## src/rtl/vol_pkg.sv

```systemverilog
// Shared types and default timing constants for the volume pushbutton controller.
package vol_pkg;

    typedef enum logic [1:0] {
        IDLE     = 2'd0,
        UP_HOLD  = 2'd1,
        DWN_HOLD = 2'd2,
        LOCK     = 2'd3
    } vol_state_e;

    localparam int unsigned DEF_DEB_CNT = 500000;
    localparam int unsigned DEF_RPT_DLY = 25000000;
    localparam int unsigned DEF_RPT_PER = 5000000;

    // Bits needed to hold values 0 .. n-1 (at least one bit).
    function automatic int unsigned cnt_w(input int unsigned n);
        return (n < 2) ? 1 : $clog2(n);
    endfunction

endpackage

```

## src/rtl/vol_debounce.sv

```systemverilog
// Two-flop synchronizer followed by a stability-window debouncer for one raw button.
module vol_debounce
    import vol_pkg::*;
#(
    parameter int unsigned DEB_CNT = DEF_DEB_CNT
) (
    input  logic clk,
    input  logic rst,
    input  logic btn_raw,
    output logic btn_deb
);

    localparam int unsigned CW = cnt_w(DEB_CNT);

    logic [1:0]    sync_q, sync_d;
    logic [CW-1:0] cnt_q, cnt_d;
    logic          deb_q, deb_d;

    // Counter runs only while the synchronized input disagrees with the debounced value.
    always_comb begin
        sync_d = {sync_q[0], btn_raw};
        cnt_d  = '0;
        deb_d  = deb_q;
        if (sync_q[1] != deb_q) begin
            if (cnt_q == CW'(DEB_CNT - 1)) begin
                deb_d = sync_q[1];
            end else begin
                cnt_d = cnt_q + CW'(1);
            end
        end
    end

    always_ff @(posedge clk or posedge rst) begin
        if (rst) begin
            sync_q <= '0;
            cnt_q  <= '0;
            deb_q  <= 1'b0;
        end else begin
            sync_q <= sync_d;
            cnt_q  <= cnt_d;
            deb_q  <= deb_d;
        end
    end

    assign btn_deb = deb_q;

endmodule

```

## src/rtl/vol_btn_ctrl.sv

```systemverilog
// Volume up/down pushbutton controller: debounce, press arbitration, single-cycle step pulses.
// Optional auto-repeat while a single button is held: define VOL_AUTO_REPEAT_EN.
module vol_btn_ctrl
    import vol_pkg::*;
#(
    parameter int unsigned DEB_CNT = DEF_DEB_CNT,
    parameter int unsigned RPT_DLY = DEF_RPT_DLY,
    parameter int unsigned RPT_PER = DEF_RPT_PER
) (
    input  logic clk,
    input  logic rst,
    input  logic btn_up,
    input  logic btn_dwn,
    output logic step_up,
    output logic step_dwn
);

    if (DEB_CNT == 0 || RPT_DLY == 0 || RPT_PER == 0) begin : g_bad_param
        $error("vol_btn_ctrl: DEB_CNT, RPT_DLY and RPT_PER must be nonzero");
    end

    logic       up_deb, dwn_deb;
    vol_state_e state_q, state_d;
    logic       step_up_q, step_up_d;
    logic       step_dwn_q, step_dwn_d;

    vol_debounce #(.DEB_CNT(DEB_CNT)) u_deb_up (
        .clk     (clk),
        .rst     (rst),
        .btn_raw (btn_up),
        .btn_deb (up_deb)
    );

    vol_debounce #(.DEB_CNT(DEB_CNT)) u_deb_dwn (
        .clk     (clk),
        .rst     (rst),
        .btn_raw (btn_dwn),
        .btn_deb (dwn_deb)
    );

`ifdef VOL_AUTO_REPEAT_EN
    localparam int unsigned TW = cnt_w((RPT_DLY > RPT_PER) ? RPT_DLY : RPT_PER);
    logic [TW-1:0] tmr_q, tmr_d;
`endif

    // In IDLE a high debounced level is always a fresh press: every path back to IDLE needs it low.
    always_comb begin
        state_d    = state_q;
        step_up_d  = 1'b0;
        step_dwn_d = 1'b0;
`ifdef VOL_AUTO_REPEAT_EN
        tmr_d      = '0;
`endif
        case (state_q)
            IDLE: begin
                if (up_deb && dwn_deb) begin
                    state_d = LOCK;
                end else if (up_deb) begin
                    state_d   = UP_HOLD;
                    step_up_d = 1'b1;
`ifdef VOL_AUTO_REPEAT_EN
                    tmr_d     = TW'(RPT_DLY - 1);
`endif
                end else if (dwn_deb) begin
                    state_d    = DWN_HOLD;
                    step_dwn_d = 1'b1;
`ifdef VOL_AUTO_REPEAT_EN
                    tmr_d      = TW'(RPT_DLY - 1);
`endif
                end
            end
            UP_HOLD, DWN_HOLD: begin
                if ((state_q == UP_HOLD) ? !up_deb : !dwn_deb) begin
                    state_d = IDLE;
                end else if ((state_q == UP_HOLD) ? dwn_deb : up_deb) begin
                    state_d = LOCK;
                end else begin
`ifdef VOL_AUTO_REPEAT_EN
                    if (tmr_q == '0) begin
                        step_up_d  = (state_q == UP_HOLD);
                        step_dwn_d = (state_q == DWN_HOLD);
                        tmr_d      = TW'(RPT_PER - 1);
                    end else begin
                        tmr_d = tmr_q - TW'(1);
                    end
`endif
                end
            end
            LOCK: begin
                if (!up_deb && !dwn_deb) begin
                    state_d = IDLE;
                end
            end
            default: state_d = IDLE;
        endcase
    end

    always_ff @(posedge clk or posedge rst) begin
        if (rst) begin
            state_q    <= IDLE;
            step_up_q  <= 1'b0;
            step_dwn_q <= 1'b0;
        end else begin
            state_q    <= state_d;
            step_up_q  <= step_up_d;
            step_dwn_q <= step_dwn_d;
        end
    end

`ifdef VOL_AUTO_REPEAT_EN
    always_ff @(posedge clk or posedge rst) begin
        if (rst) begin
            tmr_q <= '0;
        end else begin
            tmr_q <= tmr_d;
        end
    end
`endif

    assign step_up  = step_up_q;
    assign step_dwn = step_dwn_q;

endmodule
```

## config.mk

```make
export PLATFORM = asap7
export DESIGN_NAME = vol_btn_ctrl
export DESIGN_NICKNAME = d
export VERILOG_FILES = /design/src/rtl/vol_pkg.sv /design/src/rtl/vol_debounce.sv /design/src/rtl/vol_btn_ctrl.sv
export SDC_FILE = /design/constraint.sdc
export NUM_CORES = 1
export LEC_CHECK = 0
export BUFFER_PORTS_ARGS = -buffer_cell BUFx3_ASAP7_75t_R
export CORE_MARGIN = 1
export CORE_UTILIZATION = 60
export CORNER = WC
export DETAILED_ROUTE_END_ITERATION = 6
export PLACE_DENSITY = 0.82
export SLEW_MARGIN = 20
export SYNTH_ARGS = -nofsm -noshare
export SYNTH_HDL_FRONTEND = slang
export SYNTH_SLANG_ARGS = --single-unit
```

## constraint.sdc

```tcl
# times in ps, capacitances in fF
create_clock -name clk -period 1000 [get_ports clk]
set_clock_uncertainty 15 [all_clocks]
set_input_delay 150 -clock clk [delete_from_list [all_inputs] [get_ports clk]]
set_output_delay 150 -clock clk [all_outputs]
set_load 0.5 [all_outputs]
```

== After elaboration in Yosys (flattened, before gate mapping) ==
Cells that the tools add are included.
Cells by class
  $add $sub $neg: 2
  equal/unequal tests: 10
  reductions and logical operators: 9
  muxes and demuxes: 20
Operators with widths (number)
  two-way mux 19 bit: 4
  adder 19 x 1 -> 19 bit, second input constant: 2
  == test 19 bit, second input constant: 2
  two-way mux 2 bit: 6
  two-way mux 1 bit: 9
  one-hot mux 2 bit (3 select lines): 1
  == test 2 bit, second input constant: 2
  inequality test 4 x 2 -> 1 bit, second input constant: 1
  AND reduction 2 bit: 2
  inequality test 3 bit, second input constant: 1
  AND reduction 3 bit: 1
  == test 2 x 1 -> 1 bit, second input constant: 1
  logical AND 1 bit: 2
  zero test 1 bit: 2
  zero test 2 bit: 1
  inequality test 1 bit: 2
  inequality test 2 bit, second input constant: 1
  OR reduction 2 bit: 1
Word-level totals
  flip-flop bits (word level): 48
  input port bits: 4
  output and inout port bits: 2
  word-level logic and storage cells: 50

== Logic depth before layout (Yosys ltp) ==
Gate-level depths: netlist of run 1.
  word-level depth: 5
  gate-level depth with buffers: 6

== By module ==
Synthesis of run 1 repeated with hierarchy kept, for this count alone.
Second synthesis, totals
  cells, all modules: 236
  area total of the unflattened synthesis: 36.596 µm²
Modules (own cells, without submodules)
  vol_debounce: sequential area each 8.340 µm², area each 16.957 µm², times used 2, cells an instance 108
  vol_btn_ctrl: sequential area each 1.516 µm², area each 2.683 µm², times used 1, cells an instance 20

== Least setup slack after synthesis of run 1 ==
OpenSTA, ideal clock, no wires.
  path kind: reg-to-reg
  from: register u_deb_dwn.cnt_q[0]
  to: register u_deb_dwn.cnt_q[15]
  required time: 949.0 ps
  arrival: 393.2 ps
  setup time: 36.0 ps
  setup slack: 555.9 ps
  clock period less this slack: 444.1 ps
  cell stages (with the launch flop): 7
  buffers on the path: 2
  cells stage by stage: DFFASRHQNx1 -> OR5x1 -> BUFx6f -> OR3x2 -> BUFx12f -> OAI21x1 -> AND4x2
On the way
  cells in the longest elaborated chain, start to end: 3
  elaborated cells on any way between the ends: 4
  those cells by class: add/sub (1); eq/ne (1); mux (2)
Ends and longest elaborated chain
  start, declared: line vol_debounce.sv:16  | logic [CW-1:0] cnt_q, cnt_d;
  start signal, assigned: line vol_debounce.sv:40  | cnt_q <= cnt_d;
  adder 19 x 1 -> 19 bit or == test 19 bit (tied branches): line vol_debounce.sv:28, vol_debounce.sv:25
  two-way mux 19 bit (*): line vol_debounce.sv:25  | if (cnt_q == CW'(DEB_CNT - 1)) begin
  two-way mux 19 bit (*): line vol_debounce.sv:24  | if (sync_q[1] != deb_q) begin
  net u_deb_dwn.cnt_d[15]: line vol_debounce.sv:16
Mark *: on every way through the listed nets, which the timed path passes. The rest lies on a longest branch.
A chain may end at the register's enable or synchronous reset.

== Worst setup path in the final report of run 1 ==
  from: register u_deb_dwn.cnt_q[0]
  to: register u_deb_dwn.cnt_q[18]
The elaborated chain is that of the path after synthesis.

==> results by stage, run 1 <==
Setup path:
- The worst register-to-register path has a setup slack of 516 ps.
- The critical path data required time is 1041 ps.
- The data arrival time at the worst-slack endpoint is 525 ps.
- STA classifies the critical path endpoint as a flop.
- The startpoint identified for the worst register-to-register timing path is u_deb_dwn.cnt_q[0]$_DFF_PP0_.
- Walking the worst path, the cells encountered are OR5x1 > OR3x2 > OAI21x1 > AND4x2.
- On the critical path, the stage with the largest delay is an instance of DFFASRHQNx1_ASAP7_75t_R.
- The reg-to-reg critical path endpoint is u_deb_dwn.cnt_q[18]$_DFF_PP0_.
- The largest single stage delay on the critical path is 130 ps.
- STA classifies the critical path startpoint as a flop.
- The worst setup path category is reg -> reg.
- The worst-case reg-to-reg path depth is 4.
- In this run the worst path has a maximum fanout of 14.

Cells and area:
- The growth of design area from synthesis to finish is 10.9%.
- The finished layout cell area is 40.8 µm².
- The share of cells above drive strength 1 is between 20% and 30%.
- The final net count is just under 300.
- The antenna diode count is 0.

Die:
- The overall die width is between 9 and 10 µm.
- The number of placement rows is 28.
- The area of the die is 96.6 µm².
- The starting utilization of the core area is 62.5%.
- The area of the placeable core is 58.8 µm².
- For this design the top-level I/O count stands at 6.
- From bottom edge to top edge, the die measures around 10 µm.

Place:
- The congestion estimate from routability-driven global placement came to 0.552.
- The sum of net half-perimeters after detailed placement is 389 µm.
- The cell area reported after detailed placement is approximately 40 µm².
- Buffers placed on the I/O ports in this run total 5.
- Timing analysis after detailed placement gives a worst setup slack of ~530 ps.

Timing:
- In the final timing run, aggregate negative setup slack is 0 ps.
- The final critical path time including I/O delays and setup is 484 ps.
- The ratio of final minimum period to clock period is 48.4%.
- Setup repair after global routing left no endpoint under its margin.
- The worst pin sits at a relative slew slack of 45.1%.
- The fmax is slightly above 2000 MHz.
- The number of max-slew violations in the final report is 0.
- The slew at the pin closest to its max-slew limit is 176 ps.
- The number of hold violations in the final report is 0.
- Setup slack on the critical path of the routed design comes to 516 ps.
- Setup violations remaining at the end of the flow were counted as 0.

Yosys:
- Synthesis produced a netlist whose cell count is 242.
- After synthesis, the mean cell area works out to 0.152 µm².
- For this run, the register share of the synthesized area comes to 49.5%.
- In the synthesized netlist the async set-or-reset flop fraction comes to 100%.
- The most used flip-flop cell after synthesis is DFFASRHQNx1_ASAP7_75t_R.
- The number of storage elements in the synthesis netlist is 48.
- The distinct cell type count of the synthesized netlist is 32.
- The count of yosys warnings during synthesis is 1.
- The netlist area before placement is 36.8 µm².

Route:
- The total wire length after detailed routing is between 500 and 600 µm.
- The number of detailed-route iterations in the first pass is 3.
- The DRC marker count from the first detailed-route iteration is 62.
- The overall via count from detail_route is 2291.
- In this run the remaining antenna-violating nets after routing total 0.
- Using the TritonRoute via totals, the vias-per-cell ratio works out to around 6.6.
- In the routed design, unresolved DRC markers number 0.
- After detailed routing, the average wire length per cell comes to 1.56 µm.

Worst hold path:
- Along the worst hold path, the cell count comes to 1.
- The worst min-delay path startpoint is btn_up.
- The worst min-delay path endpoint is u_deb_up.sync_q[0]$_DFF_PP0_.
- In this run the worst hold path is classified as in -> reg.

Power and ir drop:
- Power comes to about 58 µW.
- The leakage power summed over all cells is 387 nW.
- The power density normalized to cell area is approximately 1400 nW/µm².
- The worst IR drop on VDD is 0.444 mV.

Global routing:
- Global routing consumed, on the M4 layer, 2.12% of the routing resources.
- The busiest metal layer after global routing is M2.
- The global-route track usage on M3 is 14.2%.
- The leftover overflow at the end of global routing is 0.
- Entering global routing, the biggest net connects 40 pins.
- Global routing consumed, on the M2 layer, 17.4% of the routing resources.
- The wire length of the first global-routing pass is 922 µm.
- The total routing resource utilization after global routing is 7.21%.
- The via count of the first global-routing pass came to approximately 2100.

Clocking:
- The cell chosen for the clock root is BUFx2_ASAP7_75t_R.
- The clock network latency to the later pin of the worst-skew pair is 85 ps.
- The post-CTS repair timing setup buffer count is 0.
- After clock tree synthesis, the clock-pin slew on the worst setup and hold paths is 67 ps.
- After clock tree synthesis, the flow added hold-fix buffers numbering 0.
- The clock passes through at most 2 buffers.
- The TritonCTS clock tree is built.
- The H-tree generated during clock tree synthesis spans 2 levels.
- After clock tree synthesis, the repair step resized 0 gates.
- The number of CTS-inserted buffers is 5.
- The clock sink count is 48.

Run:
- The tool flagged a number of max-cap violations equal to 0.

Run status:
- The flow ran to the end, and the final reports show no timing, DRC or antenna violations.
-- critical path, delay by kind of cell (launching register included) --
| family | cells | cell delay [ps] |
|---|---|---|
| AO/OA/AOI/OAI | 1 | 31 |
| flip-flops | 1 | 130 |
| AND/OR/NAND/NOR | 3 | 275 |
-- sequential cells by signal (all words and copies together), names as in the netlist --
register and count:
u_deb_dwn.cnt_q 19, u_deb_up.cnt_q 19, state_q 2, u_deb_dwn.sync_q 2, u_deb_up.sync_q 2, step_dwn 1, step_up 1, u_deb_dwn.btn_deb 1
u_deb_up.btn_deb 1
-- cell families (layout without fill, tap and decap cells) --
group / count (synthesis) / after routing / share of synthesized area [%]
DFF: 48 / 48 / 49.5
and+or+nand+nor: 106 / 106 / 28.1
xor gates and xnor gates: 10 / 10 / 4.40
buffers and inverters: 44 / 47 / 7.06
other: 1 / 48 / 0.119
AOI/OAI and AO/OA: 33 / 33 / 10.8
-- power by group --
part	internal [mW]	total, mW	switching, mW
logic	0.00128	0.00430	0.00274
registers	0.0262	0.0269	0.000687
clock network	0.0132	0.0269	0.0136
total	0.0407	0.0581	0.0171
-- through the flow --
stage	hold WS, ps	utilization [%]	cells
floorplan	52.2	-	289
global placement	52.7	67.7	340
detailed placement	52.7	67.7	340
CTS	33.5	69.3	348
global route	28.7	69.4	348
finish	35.0	69.4	348
-- Yosys cell counts (2+ instances only) --
master | count | area share [%]
NAND2x1_ASAP7_75t_R | 9 | 2.1
OR4x2_ASAP7_75t_R | 2 | 0.63
OR5x1_ASAP7_75t_R | 4 | 1.3
OR2x2_ASAP7_75t_R | 9 | 2.1
OR3x1_ASAP7_75t_R | 15 | 3.6
XOR2x2_ASAP7_75t_R | 4 | 1.7
OA21x2_ASAP7_75t_R | 5 | 1.4
AND2x2_ASAP7_75t_R | 7 | 1.7
AND3x1_ASAP7_75t_R | 19 | 4.5
AOI21x1_ASAP7_75t_R | 4 | 1.3
OR4x1_ASAP7_75t_R | 11 | 3.1
OR2x4_ASAP7_75t_R | 4 | 1.3
DFFASRHQNx1_ASAP7_75t_R | 48 | 50
NOR3x1_ASAP7_75t_R | 2 | 0.87
BUFx6f_ASAP7_75t_R | 2 | 0.79
AND5x1_ASAP7_75t_R | 4 | 1.3
AO21x1_ASAP7_75t_R | 5 | 1.2
AO31x2_ASAP7_75t_R | 3 | 1.9
AND4x1_ASAP7_75t_R | 11 | 3.1
OAI21x1_ASAP7_75t_R | 14 | 4.4
OA211x2_ASAP7_75t_R | 2 | 0.63
BUFx2_ASAP7_75t_R | 7 | 1.4
AND4x2_ASAP7_75t_R | 4 | 1.3
NOR2x1_ASAP7_75t_R | 3 | 0.71
XNOR2x2_ASAP7_75t_R | 5 | 2.2
INVx1_ASAP7_75t_R | 33 | 3.9
-- cells in the final DEF (no fill, tap or decap), types with 4 or more instances in the layout --
master and count:
AND2x2_ASAP7_75t_R 7, AND3x1_ASAP7_75t_R 19, AND4x1_ASAP7_75t_R 11, AND4x2_ASAP7_75t_R 4, AND5x1_ASAP7_75t_R 4, AO21x1_ASAP7_75t_R 5, AOI21x1_ASAP7_75t_R 4, BUFx2_ASAP7_75t_R 5
BUFx3_ASAP7_75t_R 6, DFFASRHQNx1_ASAP7_75t_R 48, INVx1_ASAP7_75t_R 32, NAND2x1_ASAP7_75t_R 9, OA21x2_ASAP7_75t_R 5, OAI21x1_ASAP7_75t_R 14, OR2x2_ASAP7_75t_R 9, OR2x4_ASAP7_75t_R 4
OR3x1_ASAP7_75t_R 15, OR4x1_ASAP7_75t_R 11, OR5x1_ASAP7_75t_R 4, TIEHIx1_ASAP7_75t_R 48, XNOR2x2_ASAP7_75t_R 5, XOR2x2_ASAP7_75t_R 4
-- layout make-up --
| type | count | area, µm² |
|---|---|---|
| Sequential cell | 48 | 18.2 |
| Fill cell | 296 | 18.0 |
| Multi-Input combinational cell | 149 | 15.9 |
| Tie cell | 48 | 2.10 |
| Tap cell | 56 | 1.63 |
| Inverter | 33 | 1.46 |
| Clock buffer | 8 | 0.948 |
| Timing Repair Buffer | 6 | 0.525 |
-- metal layers --
metal	share of wire, %	routed length, µm
M2	41	221
M3	50	273
M4	7.4	40
M5	1.3	7
M6	0	0
M7	0	0
-- worst max path at each step --
stage / startpoint / to / slack, ps / cells after the start
global route: u_deb_up.cnt_q[0]$_DFF_PP0_ / u_deb_up.cnt_q[14]$_DFF_PP0_ / 498 / 4
finish: u_deb_dwn.cnt_q[0]$_DFF_PP0_ / u_deb_dwn.cnt_q[18]$_DFF_PP0_ / 516 / 4
floorplan: u_deb_dwn.cnt_q[0]$_DFF_PP0_ / u_deb_dwn.cnt_q[15]$_DFF_PP0_ / 556 / 6
CTS: u_deb_up.cnt_q[0]$_DFF_PP0_ / u_deb_up.cnt_q[14]$_DFF_PP0_ / 517 / 4
global placement: u_deb_up.cnt_q[0]$_DFF_PP0_ / u_deb_up.cnt_q[14]$_DFF_PP0_ / 533 / 4
detailed placement: u_deb_up.cnt_q[0]$_DFF_PP0_ / u_deb_up.cnt_q[14]$_DFF_PP0_ / 526 / 4
Note: power is estimated with default switching activity, not from simulation.
==> inputs of run 2 (changes only) <==
--- a/config.mk
+++ b/config.mk
@@ -5,12 +5,13 @@
 export SDC_FILE = /design/constraint.sdc
 export NUM_CORES = 1
 export LEC_CHECK = 0
+export ABC_AREA = 1
 export BUFFER_PORTS_ARGS = -buffer_cell BUFx3_ASAP7_75t_R
 export CORE_MARGIN = 1
-export CORE_UTILIZATION = 60
+export CORE_UTILIZATION = 56
 export CORNER = WC
 export DETAILED_ROUTE_END_ITERATION = 6
-export PLACE_DENSITY = 0.82
+export PLACE_DENSITY = 0.81
 export SLEW_MARGIN = 20
 export SYNTH_ARGS = -nofsm -noshare
 export SYNTH_HDL_FRONTEND = slang
==> constraint.sdc (replaced) <==
# times in ps, capacitances in fF
create_clock -name clk -period 410 [get_ports clk]
set_clock_uncertainty 15 [all_clocks]
set_input_delay 61.5 -clock clk [delete_from_list [all_inputs] [get_ports clk]]
set_output_delay 61.5 -clock clk [all_outputs]
set_load 0.5 [all_outputs]
==> results by stage, run 2 <==
Timing:
- Setup repair after global routing left no endpoint under its margin.
- For the pin with the worst max-slew slack, the measured transition is 127 ps.
- In this run the tightest slew margin relative to its limit is 60.3%.
- The final critical path time including I/O delays and setup is around 390 ps.
- The aggregate negative setup slack is 0 ps.
- The ratio of final minimum period to clock period is a little over nine tenths.
- The number of max-slew violations in the final report came to 0.
- The final setup violation count is 0.
- The number of hold violations in the final report came to 0.
- Derived from the worst setup path, the maximum achievable clock frequency is 2540 MHz.

Yosys:
- Sorting the synthesized cells by area gives the leading types as DFFASRHQNx1_ASAP7_75t_R 46%, NAND2x1_ASAP7_75t_R 8.3%, NOR2x1_ASAP7_75t_R 7.2%.
- The largest total area in the synthesized netlist belongs to DFFASRHQNx1_ASAP7_75t_R.
- The count of yosys warnings during synthesis is 1.
- The number of different library cells used by synthesis comes to 20.
- The netlist area before placement is 39.8 µm².
- The cell with the most instances after synthesis is DFFASRHQNx1_ASAP7_75t_R.
- For this run, asynchronously set or reset flops after synthesis account for 100%.
- By count the netlist is led by 48 x DFFASRHQNx1_ASAP7_75t_R, 43 x INVx1_ASAP7_75t_R, 38 x NAND2x1_ASAP7_75t_R.
- The count of mapped cells out of synthesis is 281.
- In this run the mean area of a mapped cell was between 0.1 and 0.15 µm².
- The number of storage elements in the synthesis netlist is 48.
- The portion of synthesized cell area occupied by the leading cell type is 45.7%.
- In the synthesized netlist the dominant register cell turns out to be DFFASRHQNx1_ASAP7_75t_R.
- The share of the yosys chip area belonging to registers is 45.7%.

Route:
- Dividing the detail-routed wire length by the instance count gives approximately 1.4 µm.
- The M4 routed wirelength is 37 µm.
- Before antenna repair, the detailed router went through 2 iterations.
- In this run the remaining antenna-violating nets after routing total 0.
- In the routed layout, each cell is associated on average with a via count of just under 6.
- The length of routed M3 wiring is 308 µm.
- The DRC marker count from the first detailed-route iteration is 24.
- For this block, the via count after detailed routing is 2532.
- The detailed router put a total of 237 µm of wire on M2.
- The total wire length after detailed routing is about 590 µm.
- The count of unresolved DRC violations after routing is 0.

Clocking:
- The maximum root-to-sink buffer count is 2.
- In this run the clock root is driven by a BUFx2_ASAP7_75t_R.
- The level count of the clock H-tree is 2.
- After clock tree synthesis, the clock-pin slew on the worst setup and hold paths is 61 ps.
- The TritonCTS clock tree is built.
- The number of CTS-inserted buffers is 5.
- At the later pin of the worst-skew pair, clock insertion delay measures 84 ps.
- The clock sink count is 48.

Power and ir drop:
- Summed over all nets, the switching power comes to 42.8 µW.
- The fraction of power spent switching nets is around a third.
- The share of total power dissipated in the clock network is about two fifths.
- The share of total power dissipated in sequential elements is 49.6%.
- The worst IR drop on VDD is 1.19 mV.
- The design internal power is 87.7 µW.
- For this design the ratio of total power to cell area is 2780 nW/µm².
- The leakage power summed over all cells is 426 nW.
- The logic gate share of total power is 10.4%.

Setup path:
- On the critical path, the stage with the largest delay is an instance of DFFASRHQNx1_ASAP7_75t_R.
- The largest incremental delay on the critical path is about 120 ps.
- At the worst endpoint, the arrival time is 439 ps.
- The most numerous cell type found on the critical path is NOR2x2_ASAP7_75t_R.
- The startpoint kind of the worst setup timing path is a flop.
- The maximum fanout count along the critical path is 6.
- The critical path data required time is 454 ps.
- The endpoint kind of the worst setup timing path is a flop.
- Walking the worst path, the cells encountered are NOR2x2 > NAND2x2 > NOR2x2 > NAND2x2 > INVx4 > AO21x1 > NOR2x2.
- The worst setup path category is reg -> reg.

Die:
- The floorplan has 30 rows.
- From left edge to right edge, the die measures ~10 µm.
- The height of the die is 10.4 µm.
- For this configuration, the core starts out at a cell density of a little under 60%.
- The area of the placeable core is between 60 and 70 µm².
- During I/O placement, the number of pins put on the boundary was 6.
- The area of the die is roughly 110 µm².

Global routing:
- The leftover overflow at the end of global routing is 0.
- The first global-routing pass estimated 1030 µm of wire.
- The maximum number of pins on one net before global-route repair is 33.
- The via count of the first global-routing pass is between 2000 and 2500.
- Global routing used 7.19% of the available tracks across all layers.

Place:
- The placer's final routability congestion estimate is roughly 0.52.
- The port buffer count is 5.
- Once detailed placement completed, the half-perimeter wirelength came to 456 µm.

Cells and area:
- The largest registers in the layout are u_deb_dwn.cnt_q x19, u_deb_up.cnt_q x19.
- In the layout the commonest cells are 48 x DFFASRHQNx1_ASAP7_75t_R, 48 x TIEHIx1_ASAP7_75t_R, 41 x INVx1_ASAP7_75t_R.
- Cells fill about 69% of the core in the end.
- The antenna diode count is 0.
- The final net count is roughly 380.
- From synthesis to final layout, the design area changed by 18.2%.
- The share of cells above drive strength 1 is between 20% and 30%.

Worst hold path:
- The path class of the tightest hold or removal check is in -> async.

Run status:
- The run finished with clean final reports.

Run:
- The tool flagged a number of max-cap violations equal to 0.
run 2: final cells by class:
type | count | area (µm²)
fill | 370 | 20.7
tap | 60 | 1.75
clock buffer | 8 | 0.685
inverter | 46 | 2.11
timing repair buffer | 36 | 2.74
tie | 48 | 2.10
sequential | 48 | 18.2
multi-input combinational | 186 | 19.5
run 2: power groups by stage:
stage | clock network (mW) | registers [mW] | logic (mW)
after floorplan | 0 | 0.0674 | 0.00921
after global placement | 0 | 0.0673 | 0.0116
after detailed placement | 0 | 0.0673 | 0.0117
after CTS | 0.0527 | 0.0651 | 0.0127
after global routing | 0.0566 | 0.0651 | 0.0144
final | 0.0524 | 0.0650 | 0.0136
run 2: worst paths after layout:
kind / startpoint / depth (start not counted) / endpoint / slack [ps]
max in group asynchronous: rst / 5 / u_deb_dwn.cnt_q[13]$_DFF_PP0_ / 217
max: u_deb_dwn.cnt_q[1]$_DFF_PP0_ / 7 / u_deb_dwn.cnt_q[14]$_DFF_PP0_ / 16
min reg2reg: u_deb_up.sync_q[0]$_DFF_PP0_ / 1 / u_deb_up.sync_q[1]$_DFF_PP0_ / 54
min in group clk: btn_dwn / 4 / u_deb_dwn.sync_q[0]$_DFF_PP0_ / 28
min: rst / 4 / u_deb_dwn.cnt_q[0]$_DFF_PP0_ / 26
max reg2reg: u_deb_dwn.cnt_q[1]$_DFF_PP0_ / 7 / u_deb_dwn.cnt_q[14]$_DFF_PP0_ / 16
run 2: logic make-up (layout without fill, tap and decap cells):
group / Yosys count / in the layout / synth area share [%]
DFF: 48 / 48 / 45.7
buffers and inverters: 46 / 90 / 5.23
xor gates and xnor gates: 4 / 4 / 1.61
and+or+nand+nor: 142 / 142 / 36.2
AOI/OAI and AO/OA: 40 / 40 / 11.2
other: 1 / 48 / 0.110
run 2: critical path, delay by kind of cell (launching register included):
family | cells | cell delay, ps
buffers and inverters | 1 | 24
DFF | 1 | 117
AOI/OAI and AO/OA | 1 | 45
and+or+nand+nor | 5 | 166
run 2: timing repair:
| action | CTS | global route |
|---|---|---|
| hold buffers | 8 | 0 |
| setup buffers | 0 | 7 |
| gates resized for setup | 0 | 1 |
| endpoints found under the hold margin | 18 | 0 |
| endpoints found under the setup margin | 0 | 8 |
run 2: through the flow:
| stage | cells | hold slack (ps) | worst slack, ps | instance area, µm² | power (mW) |
|---|---|---|---|---|---|
| floorplan | 328 | 27.6 | 32.2 | 41.9 | 0.0766 |
| global placement | 409 | 51.2 | 22.2 | 45.3 | 0.0788 |
| detailed placement | 409 | 51.4 | 12.3 | 45.3 | 0.0790 |
| CTS | 425 | 25.1 | 3.59 | 46.6 | 0.131 |
| global route | 432 | 18.7 | 0.575 | 47.1 | 0.136 |
| finish | 432 | 26.4 | 15.6 | 47.1 | 0.131 |
run 2: layer usage:
layer  vias up  global-route usage, %  share of wire (%)
M1        1009                      -                  -
M3          90                   14.7                 52
M4           8                   2.07                6.2
M2        1425                   16.2                 40
M6           0                      0                  0
M5           0                   2.08                1.7
M7           -                      0                  0
==> inputs of run 3 (changes only) <==
--- a/config.mk
+++ b/config.mk
@@ -11,8 +11,10 @@
 export CORE_UTILIZATION = 56
 export CORNER = WC
 export DETAILED_ROUTE_END_ITERATION = 6
-export PLACE_DENSITY = 0.81
+export PLACE_DENSITY = 0.8
 export SLEW_MARGIN = 20
 export SYNTH_ARGS = -nofsm -noshare
 export SYNTH_HDL_FRONTEND = slang
+export SYNTH_HIERARCHICAL = 1
+export SYNTH_MINIMUM_KEEP_SIZE = 0
 export SYNTH_SLANG_ARGS = --single-unit
==> results by stage, run 3 <==
Die:
- For this configuration, the core starts out at a cell density of 57.5%.
- In this run the standard cell core region covers 71.4 µm².
- 6 I/O pins were placed.
- The area of the die is 112 µm².
- The die is 10.6 µm wide.
- The die is approximately 11 µm tall.
- After floorplanning, the core was divided into 31 placement rows.

Route:
- In the detailed route, the total length drawn on M4 is 42 µm.
- Once detail routing completed, the nets flagged for antenna violations numbered 0.
- The detailed router placed between 2000 and 3000 vias in this run.
- The total wire length after detailed routing is 601 µm.
- The routed design uses ~330 µm of M3 wire.
- Dividing the detail-routed wire length by the instance count gives 1.33 µm.
- The DRC marker count from the first detailed-route iteration is 29.
- After detailed routing, the number of remaining DRC violations is 0.
- The sum of routed wire segments on M2 is ~220 µm.
- After detailed routing, the number of vias per cell comes to 5.68.
- The number of detailed-route iterations in the first pass is 2.

Clocking:
- The cell chosen for the clock root is BUFx2_ASAP7_75t_R.
- TritonCTS built the clock tree.
- The tree built by TritonCTS fans out to 48 sinks.
- The number of clock buffers added by TritonCTS is 5.
- For the worst-skew pair, the clock arrives at the later sink with an insertion delay of 86 ps.
- The maximum root-to-sink buffer count is 2.
- The clock tree synthesis step divided the H-tree into 2 levels.
- The post-cts gate resize count is 0.
- After clock tree synthesis, the clock-pin slew on the worst setup and hold paths is 69 ps.

Cells and area:
- The repair_antennas step left the layout with diodes totalling 0.
- The library cells used most frequently in the layout, excluding fill and tap cells, are 49 x INVx1_ASAP7_75t_R, 48 x DFFASRHQNx1_ASAP7_75t_R, 48 x TIEHIx1_ASAP7_75t_R.
- The library cell used most frequently in the layout, excluding fill and tap cells, is INVx1_ASAP7_75t_R.
- Excluding fillers, the count of instances in the completed layout stands at 453.
- The largest registers in the layout are u_deb_dwn/cnt_q x19, u_deb_up/cnt_q x19.
- The growth of design area from synthesis to finish is 17.9%.
- The share of cells above drive strength 1 is a little over a fifth.
- The final layout contains ~400 nets.

Timing:
- The fmax is 2550 MHz.
- After layout, the worst path uses between 90% and 100% of the clock period.
- The number of hold violations in the final report came to 0.
- The normalized max-slew margin is 46.9%.
- At the pin with the least slew margin, the transition time is roughly 170 ps.
- Setup repair after global routing left no endpoint under its margin.
- The final critical path time including I/O delays and setup is 393 ps.
- Setup violations remaining at the end of the flow were counted as 0.
- The aggregate negative setup slack is 0 ps.
- The number of max-slew violations in the final report is 0.

Yosys:
- The count of mapped cells out of synthesis is 300.
- The netlist area before placement is 41.0 µm².
- Sorting the synthesized cells by how often they occur yields 49 x INVx1_ASAP7_75t_R, 48 x DFFASRHQNx1_ASAP7_75t_R, 47 x NAND2x1_ASAP7_75t_R, 47 x NOR2x1_ASAP7_75t_R, 17 x NOR3x1_ASAP7_75t_R.
- The share of the yosys chip area belonging to registers is 44.3%.
- The average instance in the mapped netlist occupies 0.137 µm².
- Yosys attributes the largest share of cell area to DFFASRHQNx1_ASAP7_75t_R 44%, NAND2x1_ASAP7_75t_R 10%, NOR2x1_ASAP7_75t_R 10%.
- The largest total area in the synthesized netlist belongs to DFFASRHQNx1_ASAP7_75t_R.
- Among all flip-flop cells after synthesis, the most frequent one is DFFASRHQNx1_ASAP7_75t_R.
- Counting flops and latches in the post-synthesis netlist gives 48.
- The share of flip-flops with an asynchronous set or reset after synthesis is 100%.
- The portion of synthesized cell area occupied by the leading cell type is 44.3%.
- The count of yosys warnings during synthesis is 34.
- The distinct cell type count of the synthesized netlist is 21.
- The cell with the most instances after synthesis is INVx1_ASAP7_75t_R.

Place:
- The cell count after placement is 434.
- Routability-driven placement finished with a final weighted congestion of 0.549.
- The sum of net half-perimeters after detailed placement is around 480 µm.
- The port buffer count is 5.

Setup path:
- The worst register-to-register path begins at u_deb_up/cnt_q[5]$_DFF_PP0_.
- STA puts the critical path data arrival time at between 400 and 500 ps.
- For this design, the slowest cell found on the critical path is DFFASRHQNx1_ASAP7_75t_R.
- The maximum fanout count along the critical path is 5.
- The critical path data required time is approximately 450 ps.
- The signal on the critical path passes through NOR2x1 > NAND2x1 > NOR2x2 > NAND2x1 > NOR3x1 > NOR3x1.
- STA classifies the critical path endpoint as a flop.
- By startpoint and endpoint, the worst setup path is classified as reg -> reg.
- The reg-to-reg critical path endpoint is u_deb_up/cnt_q[18]$_DFF_PP0_.
- Measured in cells, the most critical reg-to-reg path has a length of 6.
- The startpoint kind of the worst setup timing path is a flop.
- The largest incremental delay on the critical path is 110 ps.
- The worst reg-to-reg setup slack is between 15 and 20 ps.

Global routing:
- The via count of the first global-routing pass was 2501.
- The maximum number of pins on one net before global-route repair is 23.
- For this run the aggregate overflow at the end of global routing stands at 0.
- Global routing used 7.29% of the available tracks.
- The wire length of the first global-routing pass is between 1000 and 1500 µm.

Run status:
- The run finished with clean final reports.

Power and ir drop:
- The worst-case IR drop observed on VDD is 1.34 mV.
- The total chip power is 134 µW.
- Dividing total power by cell area gives a power density of 2760 nW/µm².
- Summed over all cells, the static leakage comes to 445 nW.

Run:
- The number of max-cap violations is 0.

Worst hold path:
- The worst min-delay path class is in -> async.
## run 3: cell count changes after synthesis, sizes merged, moves of 3 or more
| cell | before | now |
|---|---|---|
| OA21 | 0 | 4 |
| AND3 | 22 | 16 |
| NOR3 | 5 | 17 |
| AO21 | 7 | 4 |
| NOR2 | 41 | 54 |
| NAND3 | 12 | 2 |
| AOI21 | 21 | 12 |
| NAND2 | 43 | 51 |
| INV | 46 | 52 |
## run 3: final cells by class
cell class / instances / area, µm²
Multi-Input combinational cell: 196 / 20.3
Clock inverter: 2 / 0.160
Fill cell: 378 / 23.0
Sequential cell: 48 / 18.2
Timing Repair Buffer: 39 / 2.99
Clock buffer: 6 / 0.569
Tap cell: 62 / 1.81
Tie cell: 48 / 2.10
Inverter: 52 / 2.32
## run 3: power breakdown
| part | total [mW] | internal [mW] | switching [mW] |
|---|---|---|---|
| Sequential | 0.0650 | 0.0636 | 0.00130 |
| Clock | 0.0555 | 0.0199 | 0.0356 |
| Combinational | 0.0132 | 0.00418 | 0.00865 |
| Total | 0.134 | 0.0877 | 0.0455 |
## run 3: stage by stage
step	worst slack, ps	utilization, %	hold slack [ps]	cell area (µm²)
2_1_floorplan	22.2	-	27.6	43.0
3_5_place_dp	21.7	65.5	51.8	46.8
5_1_grt	1.57	67.8	4.08	48.4
6_report	17.1	67.8	8.36	48.4
3_3_place_gp	27.5	65.5	51.8	46.8
4_1_cts	10.5	67.4	6.83	48.1
## run 3: kinds of logic after synthesis
group / count (synthesis) / synth area share [%]
compound gates: 32 / 8.67
flops: 48 / 44.3
buf+inv: 53 / 6.00
other cells: 3 / 0.320
xor+xnor: 4 / 1.56
simple gates: 160 / 39.1
## run 3: worst max-delay path by stage
stage / cells past startpoint / to / start / slack (ps)
CTS: 7 / u_deb_dwn/cnt_q[16]$_DFF_PP0_ / u_deb_dwn/cnt_q[14]$_DFF_PP0_ / 10
finish: 6 / u_deb_up/cnt_q[18]$_DFF_PP0_ / u_deb_up/cnt_q[5]$_DFF_PP0_ / 17
global placement: 7 / u_deb_up/cnt_q[13]$_DFF_PP0_ / u_deb_up/cnt_q[14]$_DFF_PP0_ / 27
global route: 7 / u_deb_dwn/cnt_q[11]$_DFF_PP0_ / u_deb_dwn/cnt_q[1]$_DFF_PP0_ / 2
floorplan: 6 / u_deb_dwn/cnt_q[15]$_DFF_PP0_ / u_deb_dwn/cnt_q[4]$_DFF_PP0_ / 22
detailed placement: 7 / u_deb_dwn/cnt_q[13]$_DFF_PP0_ / u_deb_dwn/cnt_q[14]$_DFF_PP0_ / 22
## run 3: repair_timing
item | CTS | global route
endpoints found under the setup margin | 0 | 3
setup buffers | 0 | 3
hold buffers | 8 | 0
hold endpoints to repair | 6 | 0
## run 3: per-layer routing
layer / part of all wire, % / GRT usage (%) / vias up
M1: - / - / 1048
M2: 36 / 15.8 / 1422
M3: 55 / 16.2 / 93
M4: 7.0 / 1.75 / 11
M5: 1.3 / 1.48 / 0
M6: 0 / 0 / 0
M7: 0 / 0 / -
## run 3: worst max-delay path: cells and delay by family, from the launching register on
kind / cells / cell delay (ps)
simple gates: 6 / 234
flops: 1 / 110
